[src/rtl/instruction_issuer.sv]
// Fetch/decode/issue sequencer driving the datapath op interface.
// One instruction in flight; the PC advances only after op_done.
module instruction_issuer #(
    parameter int WORDSIZE = 64,
    parameter int PC_WIDTH = 8
) (
    input  logic                clk,
    input  logic                rst_n,
    input  logic                start,
    output logic [PC_WIDTH-1:0] imem_addr,
    output logic                imem_rd_en,
    input  logic [31:0]         imem_rdata,
    output logic [4:0]          rs1,
    output logic [4:0]          rs2,
    output logic [4:0]          rd,
    output logic [WORDSIZE-1:0] rd_in,
    output logic [6:0]          op_code,
    output logic                op_valid,
    input  logic                op_done,
    output logic                busy,
    output logic                halted,
    output logic [7:0]          illegal_cnt
);

    localparam logic [2:0] IDLE   = 3'd0;
    localparam logic [2:0] FETCH  = 3'd1;
    localparam logic [2:0] WAIT   = 3'd2;
    localparam logic [2:0] DECODE = 3'd3;
    localparam logic [2:0] ISSUE  = 3'd4;
    localparam logic [2:0] NEXT   = 3'd5;
    localparam logic [2:0] HALT   = 3'd6;

    localparam logic [6:0] OP_NONE  = 7'd0;
    localparam logic [6:0] OP_STORE = 7'd1;
    localparam logic [6:0] OP_ADD   = 7'd2;
    localparam logic [6:0] OP_SUB   = 7'd3;

    logic [2:0]          state;
    logic [2:0]          state_nxt;
    logic [PC_WIDTH-1:0] pc;
    logic [31:0]         ir;

    logic        is_halt;
    logic        is_alu;
    logic        is_add;
    logic        is_sub;
    logic        is_sd;
    logic [11:0] s_imm;

    assign is_halt = (ir == 32'h0000_0000) || (ir == 32'h0010_0073);
    assign is_alu  = (ir[6:0] == 7'b0110011) && (ir[14:12] == 3'b000);
    assign is_add  = is_alu && (ir[31:25] == 7'b0000000);
    assign is_sub  = is_alu && (ir[31:25] == 7'b0100000);
    assign is_sd   = (ir[6:0] == 7'b0100011) && (ir[14:12] == 3'b011);
    assign s_imm   = {ir[31:25], ir[11:7]};

    assign imem_addr = pc;

    always_comb begin
        state_nxt = state;
        unique case (state)
            IDLE, HALT: if (start) state_nxt = FETCH;
            FETCH:      state_nxt = WAIT;
            WAIT:       state_nxt = DECODE;
            DECODE: begin
                unique case (1'b1)
                    is_halt:                state_nxt = HALT;
                    is_add, is_sub, is_sd:  state_nxt = ISSUE;
                    default:                state_nxt = NEXT;
                endcase
            end
            ISSUE:      if (op_done) state_nxt = NEXT;
            NEXT:       state_nxt = FETCH;
            default:    state_nxt = IDLE;
        endcase
    end

    // Status and strobe outputs are registered from the next state.
    always_ff @(posedge clk) begin
        if (!rst_n) begin
            state       <= IDLE;
            pc          <= '0;
            ir          <= '0;
            imem_rd_en  <= 1'b0;
            rs1         <= '0;
            rs2         <= '0;
            rd          <= '0;
            rd_in       <= '0;
            op_code     <= OP_NONE;
            op_valid    <= 1'b0;
            busy        <= 1'b0;
            halted      <= 1'b0;
            illegal_cnt <= '0;
        end else begin
            state      <= state_nxt;
            imem_rd_en <= (state_nxt == FETCH);
            op_valid   <= (state_nxt == ISSUE);
            halted     <= (state_nxt == HALT);
            busy       <= (state_nxt != IDLE) && (state_nxt != HALT);

            if ((state == IDLE || state == HALT) && start)
                pc <= '0;
            if (state == NEXT)
                pc <= pc + PC_WIDTH'(1);
            if (state == WAIT)
                ir <= imem_rdata;

            if (state == DECODE) begin
                unique case (1'b1)
                    is_halt: begin
                    end
                    is_add, is_sub: begin
                        rs1     <= ir[19:15];
                        rs2     <= ir[24:20];
                        rd      <= ir[11:7];
                        rd_in   <= '0;
                        op_code <= is_add ? OP_ADD : OP_SUB;
                    end
                    is_sd: begin
                        rs1     <= ir[24:20];
                        rs2     <= '0;
                        rd      <= ir[19:15];
                        rd_in   <= {{(WORDSIZE-12){s_imm[11]}}, s_imm};
                        op_code <= OP_STORE;
                    end
                    default: begin
                        if (illegal_cnt != 8'hFF)
                            illegal_cnt <= illegal_cnt + 8'd1;
                    end
                endcase
            end

            // Fields keep their last value; only the op code is cleared.
            if (state == ISSUE && op_done)
                op_code <= OP_NONE;
        end
    end

endmodule

[config.mk]
export PLATFORM = asap7
export DESIGN_NAME = instruction_issuer
export DESIGN_NICKNAME = d
export VERILOG_FILES = /design/src/rtl/instruction_issuer.sv
export SDC_FILE = /design/constraint.sdc
export NUM_CORES = 1
export LEC_CHECK = 0
export BUFFER_PORTS_ARGS = -buffer_cell BUFx2_ASAP7_75t_R
export CAP_MARGIN = 20
export CORE_MARGIN = 2
export CORE_UTILIZATION = 30
export CORNER = TC
export CTS_CLUSTER_DIAMETER = 40
export CTS_CLUSTER_SIZE = 25
export DETAILED_ROUTE_END_ITERATION = 12
export GPL_ROUTABILITY_DRIVEN = 0
export PLACE_DENSITY = 0.6
export REMOVE_ABC_BUFFERS = 1
export SLEW_MARGIN = 25
export SYNTH_ARGS = -nofsm -noshare
export SYNTH_HDL_FRONTEND = slang
export SYNTH_SLANG_ARGS = --single-unit
[constraint.sdc]
# times in ps, capacitances in fF
create_clock -name clk -period 834 [get_ports clk]
set_input_delay 125.1 -clock clk [delete_from_list [all_inputs] [get_ports clk]]
set_output_delay 125.1 -clock clk [all_outputs]
set_load 0.5 [all_outputs]
=== After elaboration in Yosys (flattened, before gate mapping) ===
Cells that the tools add are included.

* Muxes and demuxes: 17
* $add $sub $neg: 2
* Eq/ne operators: 16
* Reductions and logical operators: 22
* Bitwise operators: 4

{| class="wikitable"
|+ Operators with widths
! cell !! count
|-
| $mux W64 || 2
|-
| $eq A32 B21 Y1 const B || 1
|-
| $logic_not A32 Y1 || 1
|-
| $mux W5 || 6
|-
| $eq A7 B6 Y1 const B || 3
|-
| $pmux W3 S6 || 1
|-
| $add A8 B1 Y8 const B || 2
|-
| $mux W8 || 2
|-
| $eq A3 B3 Y1 const B || 5
|-
| $mux W7 || 2
|-
| $eq A3 B2 Y1 const B || 3
|-
| $ne A8 B8 Y1 const B || 1
|-
| $logic_and A1 B1 Y1 || 7
|-
| $logic_not A7 Y1 || 1
|-
| $eq A3 B1 Y1 const B || 2
|-
| $logic_not A3 Y1 || 2
|-
| $mux W3 || 2
|-
| $reduce_or A2 Y1 || 3
|-
| $reduce_and A5 Y1 || 1
|-
| $not A1 Y1 || 4
|-
| $pmux W2 S2 || 1
|-
| $reduce_bool A2 Y1 || 2
|-
| $ne A3 B3 Y1 const B || 1
|-
| $reduce_and A3 Y1 || 1
|-
| 4 further kinds || 5
|}

* Word-level logic and storage cells: 74
* Output and inout port bits: 106
* Register bits: 141
* Bits of input ports: 36

=== Longest topological paths before layout ===
Gate-level depths: netlist (run 1).

* Word-level depth: 8
* Gate-level depth with buffers: 8
* Depth with buffers taken out: 6

=== Worst setup path before layout (run 1) ===
No wires, ideal clock.

* Kind: register to output
* Start point: register rd_in[62] (netlist name)
* End point: output rd_in[12]
* Cell stages (with the launch flop): 3
* Path buffers: 1
* Data required time: 708.9 ps
* Slack: 494.7 ps
* Arrival: 214.2 ps
* Cells stage by stage: DFFHQNx1 -> INVx1 -> BUFx2

{| class="wikitable"
|+ RTL lines
! element !! RTL line !! RTL
|-
| end, declared || 16 || <nowiki>output logic [WORDSIZE-1:0] rd_in,</nowiki>
|}

=== Worst setup path after layout (run 1) ===
* Start point: register ir[27]
* End point: register rd[2]

* Longest elaborated chain between the ends: 5
* Elaborated cells between the ends (all ways): 12
* Those cells by class: eq/ne (2); mux (1); bitwise (1); reduce/logical (8)

{| class="wikitable"
|+ Ends and longest elaborated chain
! element !! RTL line !! RTL
|-
| start, declared || 41 || <nowiki>logic [31:0] ir;</nowiki>
|-
| start signal, assigned || 106 || <nowiki>ir <= imem_rdata;</nowiki>
|-
| $eq A7 B6 Y1 or $logic_not A7 Y1 (tied branches) || 53, 52 ||
|-
| $logic_and A1 B1 Y1 (on tied branches) || 53, 52 ||
|-
| $reduce_or A2 Y1 || 109 || <nowiki>unique case (1'b1)</nowiki>
|-
| $reduce_bool A2 Y1 (no source line) || n/a ||
|-
| $reduce_and A3 Y1 (no source line) || n/a ||
|-
| end signal, assigned || 115 || <nowiki>rd <= ir[11:7];</nowiki>
|-
| end signal, assigned || 122 || <nowiki>rd <= ir[19:15];</nowiki>
|-
| end, declared || 15 || <nowiki>output logic [4:0] rd,</nowiki>
|}

Parallel ways exist; a longest one is shown, timed or not.
A chain may end at the register's enable or synchronous reset.

==> out/metrics.yaml, run 1 <==
status: "completed"
avgSynthCellArea_um2: 0.120
clock_sinks: 84
ioPinCount: 142
ys_async_sr_fraction: 0
slew_headroom: 0.418
drt-total-wl_mm: 1.43
fin_crit_ps: 409
die-area_um2: 336
synth_area_leaders: "DFFHQNx1 40%, OA211x2 9.5%, BUFx2 9.1%"
combPwrFrac: 0.211
worstPathRequired_ps: 893
grt-ovfl-total: 0
setup_viol: 0
cts_made_buffers: 9
postSynthRegisterBits: 84
final_nets: 621
p_sw_frac: 0.282
ir_drop_mv: 0.952
p_clk_frac: 0.261
yosys.cell_count.top_type: "DFFHQNx1"
intPower_uw: 198
power_uw: 276
drtIter0Drc: 115
netlist.area_leader.share: 0.398
finalCritPeriodShare: 0.490
core_area_um2: 200
fin_skew_ps: 3.69
worstMarginPinSlew_ps: 186
grt_max_degree: 73
viasPerCell: 6.31
core.rowCount: 52
post-route-worst-setup-slack_ps: 425
yosysWarnings: 1
cts_setup_buffers: 0
power.density_nw_per_um2: 3920
crit_arrival_ps: 468
r2r_start: "ir[27]$_SDFFE_PN0P_"
max_freq_ghz: 2.44
portBuffers: 136
first_global_vias: 4102
rsz0062_at_grt: "false"
slowest_delay_ps: 74
path_cells: "AND4x1 -> AND4x2 -> AND4x2 -> AOI211x1 -> BUFx3 -> OA211x2 -> OA21x2"
clock_path_buffers: 2
cts_max_level: 3
drive_above_1_share: 0.438
antenna-diode-count: 0
endpoint_kind: "flop"
grtUsageTotal: 0.0497
root_buffer: "BUFx4"
final-hold-violation-count: 0
ant_nets: 0
critical_path_class: "reg -> reg"
switching_power_uw: 77.8
die_x_um: 18.3
start_util: 0.307
path_max_fanout: 46
wl_per_cell_um: 2.06
netlist_area_um2: 61.5
insertion_delay_ps: 63
hold_buffers: 0
cp_slowest_cell: "OA211x2"
startpoint_type: "flop"
synthTopCellsByCount: "84 x DFFHQNx1, 79 x INVx1, 77 x BUFx2"
grt_pass1_wl_mm: 2.15
cts_resized: 0
hold_path_class: "reg -> reg"
die_h_um: 18.3
clk_pin_slew_ps: 24
via_count: 4376
tns_ps: 0
synth_ff_type: "DFFHQNx1"
maxSlewViolCount: 0
hpwl_mm: 1.13
drc_errors: 0
syn_inst: 511
p_leak_uw: 0.0694
cap_viol_max_count: 0
synthDistinctLibCells: 33
final_util: 0.352
dp_slack_ps: 422
yosysSeqAreaShare: 0.398
synth_area_leader_cell: "DFFHQNx1"
syn_to_final_growth_pct: 14.5
crit_path_frequent_cell: "AND4x2"
crit_start: "ir[27]$_SDFFE_PN0P_"
firstDrtPassIters: 3
cts_tree: "done"
seqPwrFrac: 0.528
hp-start: "rs2[4]$_SDFFE_PN0P_"
## sequential cells by signal, indices dropped and copies added, names as in the netlist
signal	flops
busy	1
halted	1
illegal_cnt	8
imem_addr	8
imem_rd_en	1
ir	32
op_code	2
op_valid	1
rd	5
rd_in	12
rs1	5
rs2	5
state	3
## critical path, delay by kind of cell, from the launching register on
kind                   cells  cell delay, ps
DFF                        1              66
buffers and inverters      1              60
AOI/OAI and AO/OA          3             129
and+or+nand+nor            3             130
## cells by family after synthesis
group / after synthesis / synth area share
buffers and inverters: 162 / 0.162
and+or+nand+nor: 149 / 0.222
AOI/OAI and AO/OA: 114 / 0.214
DFF: 84 / 0.398
xor gates and xnor gates: 1 / 0.00261
other: 1 / 0.000711
## per-stage QoR
stage | std cells | instance area (µm²) | hold slack (ps)
2_1_floorplan | 432 | 55.2 | 51.0
3_3_place_gp | 676 | 68.5 | 53.3
3_5_place_dp | 678 | 68.8 | 53.1
4_1_cts | 693 | 70.4 | 53.0
5_1_grt | 693 | 70.4 | 55.9
6_report | 693 | 70.4 | 52.8
## cell usage in the layout (no fill, tap or decap), types with 12 or more instances in the layout
cell,n
NOR2x1,20
NAND2x1,59
AND3x1,18
AND4x1,13
AND2x2,12
OA21x2,27
DFFHQNx1,84
OA211x2,50
AO21x1,12
BUFx2,137
INVx1,79
## path summary, 6_finish.rpt
kind / endpoint / slack (ps) / depth (start not counted)
max: rd[2]$_SDFFE_PN0P_ / 425 / 7
min: rs2[4]$_SDFFE_PN0P_ / 53 / 1
max reg2reg: rd[2]$_SDFFE_PN0P_ / 425 / 7
min reg2reg: rs2[4]$_SDFFE_PN0P_ / 53 / 1
## metal layers
layer | part of all wire | routed length (µm) | GRT usage | vias to the layer above
M7 | 0 | 0 | 0 | -
M3 | 0.50 | 712 | 0.102 | 254
M5 | 0.061 | 87 | 0.0229 | 0
M4 | 0.091 | 130 | 0.0224 | 115
M6 | 0 | 0 | 0 | 0
M1 | - | - | - | 1770
M2 | 0.35 | 495 | 0.0946 | 2237
## power groups by stage
stage | Clock (µW) | Combinational, µW | Sequential [µW]
6_report | 72.1 | 58.3 | 146
4_1_cts | 73.5 | 58.5 | 146
3_3_place_gp | 0 | 57.0 | 151
2_1_floorplan | 0 | 49.8 | 150
5_1_grt | 76.8 | 61.9 | 147
3_5_place_dp | 0 | 58.3 | 151
## final cells by class
class	count	area, µm²
fill	1005	130
multi-input combinational	264	27.0
sequential	84	24.5
timing repair buffer	142	10.6
inverter	79	3.46
tap	104	3.03
clock buffer	15	1.66
tie	5	0.219
(Power assumes the default switching activity.)
==> run 2: changes to the inputs <==
--- a/config.mk
+++ b/config.mk
@@ -5,6 +5,7 @@
 export SDC_FILE = /design/constraint.sdc
 export NUM_CORES = 1
 export LEC_CHECK = 0
+export ABC_AREA = 1
 export BUFFER_PORTS_ARGS = -buffer_cell BUFx2_ASAP7_75t_R
 export CAP_MARGIN = 20
 export CORE_MARGIN = 2
==> constraint.sdc (replaced) <==
# times in ps, capacitances in fF
create_clock -name clk -period 420 [get_ports clk]
set_input_delay 63 -clock clk [delete_from_list [all_inputs] [get_ports clk]]
set_output_delay 63 -clock clk [all_outputs]
set_load 0.5 [all_outputs]
==> run 2 against run 1 <==
Sequential share of layout area decreased by 3.9 points. Synthesized cell count increased by 15%. Cell count increased by 13%. Die area is 10% higher. Wire length is 7.4% higher. Sequential power grew 98%. Critical path type unchanged. Combinational power rose to 3.0 times the previous value. Power rose by 140%. Register-to-register slack worse by 340 ps. Worst setup slack lost 340 ps.
==> out/metrics.yaml, run 2 <==
portBuffers: 136
post-route-worst-setup-slack_ps: 87.6
reg2regPathDepth: 10
final_util: 0.352
yosys.cell_count.top_type: "INVx1"
antenna-diode-count: 0
crit_path_frequent_cell: "NOR2x1"
path_buf_inv: 1
grtUsageTotal: 0.0497
ioPinCount: 142
grt_max_degree: 54
maxSlewViolCount: 0
critical_path_class: "reg -> reg"
final_cell_mix: "138 x BUFx2, 91 x INVx1, 84 x DFFHQNx1"
start_util: 0.309
via_count: 4595
grt.busiest_layer: "M2"
hold_buffers: 0
wl_m3_um: 635
slew_headroom: 0.565
final_nets: 703
avgSynthCellArea_um2: 0.118
cts_resized: 0
path_depth: 10
synth_area_leader_cell: "DFFHQNx1"
cap_viol_max_count: 0
firstDrtPassIters: 5
yosysSeqAreaShare: 0.352
core.rowCount: 55
clock_path_buffers: 2
endpoint_kind: "flop"
ant_nets: 0
crit_arrival_ps: 393
synth_ff_type: "DFFHQNx1"
path_max_fanout: 14
drc_errors: 0
first_global_vias: 4381
gr-usage-m4: 0.0270
wl_m4_um: 146
cp_slowest_cell: "DFFHQNx1"
ys_async_sr_fraction: 0
largest_reg_flops: 32
p_leak_uw: 0.0784
synthDistinctLibCells: 32
core_area_um2: 225
place_area_um2: 76.9
drt-total-wl_mm: 1.53
yosysWarnings: 1
finalCritPeriodShare: 0.791
die_x_um: 19.2
tns_ps: 0
fin_skew_ps: 4.81
clk_pin_slew_ps: 26
hold_depth: 2
synthTopCellsByCount: "92 x INVx1, 84 x DFFHQNx1, 75 x BUFx2"
worstPathRequired_ps: 480
slowest_delay_ps: 74
reg.largest.list: "ir (32), rd_in (12)"
status: "completed"
hpwl_mm: 1.21
hold_path_class: "in -> reg"
die-area_um2: 370
clock_sinks: 84
dp_slack_ps: 89.2
power_uw: 661
regMostFlops: "ir"
grt-ovfl-total: 0
drtIter0Drc: 72
wl_per_cell_um: 1.96
postSynthRegisterBits: 84
use_m3: 0.0869
viasPerCell: 5.88
ir_drop_mv: 2.03
netlist_area_um2: 69.6
rsz0062_at_grt: "false"
syn_inst: 590
cts_setup_buffers: 0
drive_above_1_share: 0.405
wl_m2_um: 585
max_freq_ghz: 3.01
design_area_um2: 79.4
cts_max_level: 3
mostFrequentLayoutCell: "BUFx2"
use_m2: 0.104
final-hold-violation-count: 0
crit_family: "simple AND/OR/NAND/NOR gates"
die_h_um: 19.2
power.density_nw_per_um2: 8320
startpoint_type: "flop"
synth_area_leaders: "DFFHQNx1 35%, OA21x2 10%, BUFx2 7.9%"
fin_crit_ps: 332
insertion_delay_ps: 65
syn_to_final_growth_pct: 14.0
cts_made_buffers: 9
path_cells: "NOR2x1 -> NAND2x1 -> NOR2x1 -> NAND2x1 -> NOR2x1 -> NAND2x1 -> NOR2x1 -> INVx1 -> AO21x1 -> AOI21x1"
cts_tree: "done"
root_buffer: "BUFx4"
worstMarginPinSlew_ps: 139
grt_pass1_wl_mm: 2.32
netlist.area_leader.share: 0.352
setup_viol: 0
-- run 2: cell types whose count changed in the layout (fill, tap and decap cells not counted), moves of 12 or more --
| cell | change |
|---|---|
| AOI21x1 | +32 |
| INVx1 | +12 |
| NAND2x2 | +15 |
| NOR2x1 | +23 |
| OA211x2 | -50 |
| OA21x2 | +41 |
-- run 2: area by class of cell --
cell class / count / area [µm²]
fill: 1155 / 146
multi-input combinational: 327 / 34.0
sequential: 84 / 24.5
timing repair buffer: 144 / 10.7
inverter: 96 / 4.29
tap: 110 / 3.21
clock buffer: 16 / 2.46
tie: 5 / 0.219
-- run 2: metal layers --
| layer | vias to the layer above | part of all wire |
|---|---|---|
| M1 | 1947 | - |
| M2 | 2305 | 0.38 |
| M3 | 224 | 0.41 |
| M4 | 117 | 0.095 |
| M5 | 2 | 0.11 |
| M6 | 0 | 0 |
| M7 | - | 0 |
-- run 2: worst register-to-register path, stage delays in order (launching register included) --
cell and delay [ps]:
DFFHQNx1 74, NOR2x1 27, NAND2x1 22, NOR2x1 19, NAND2x1 21, NOR2x1 19
NAND2x1 20, NOR2x1 12, INVx1 64, AO21x1 40, AOI21x1 10
-- run 2: final timing paths --
check                              start                          end  slack, ps
max reg2reg  illegal_cnt[0]$_SDFFE_PN0P_  illegal_cnt[4]$_SDFFE_PN0P_         88
max          illegal_cnt[0]$_SDFFE_PN0P_  illegal_cnt[4]$_SDFFE_PN0P_         88
min reg2reg    imem_addr[6]$_SDFFE_PN0P_    imem_addr[6]$_SDFFE_PN0P_         62
min                       imem_rdata[11]          ir[11]$_SDFFE_PN0P_         18
-- run 2: cell families after synthesis --
logic type	after synthesis	share of synthesized area
AND/OR/NAND/NOR	177	0.251
buffers and inverters	178	0.159
flip-flops	84	0.352
XOR/XNOR	6	0.0138
AO/OA/AOI/OAI	144	0.224
other	1	0.000628
-- run 2: power breakdown --
part	internal [µW]	total, µW	switching (µW)	leakage (µW)
registers	271	289	18.0	0.0185
clock network	115	197	82.3	0.00339
logic	74.5	175	101	0.0565
-- run 2: stage by stage --
stage,cells,hold slack (ps)
3_5_place_dp,766,62.1
6_report,782,18.0
3_3_place_gp,766,61.5
4_1_cts,782,15.1
5_1_grt,782,12.9
2_1_floorplan,512,59.1
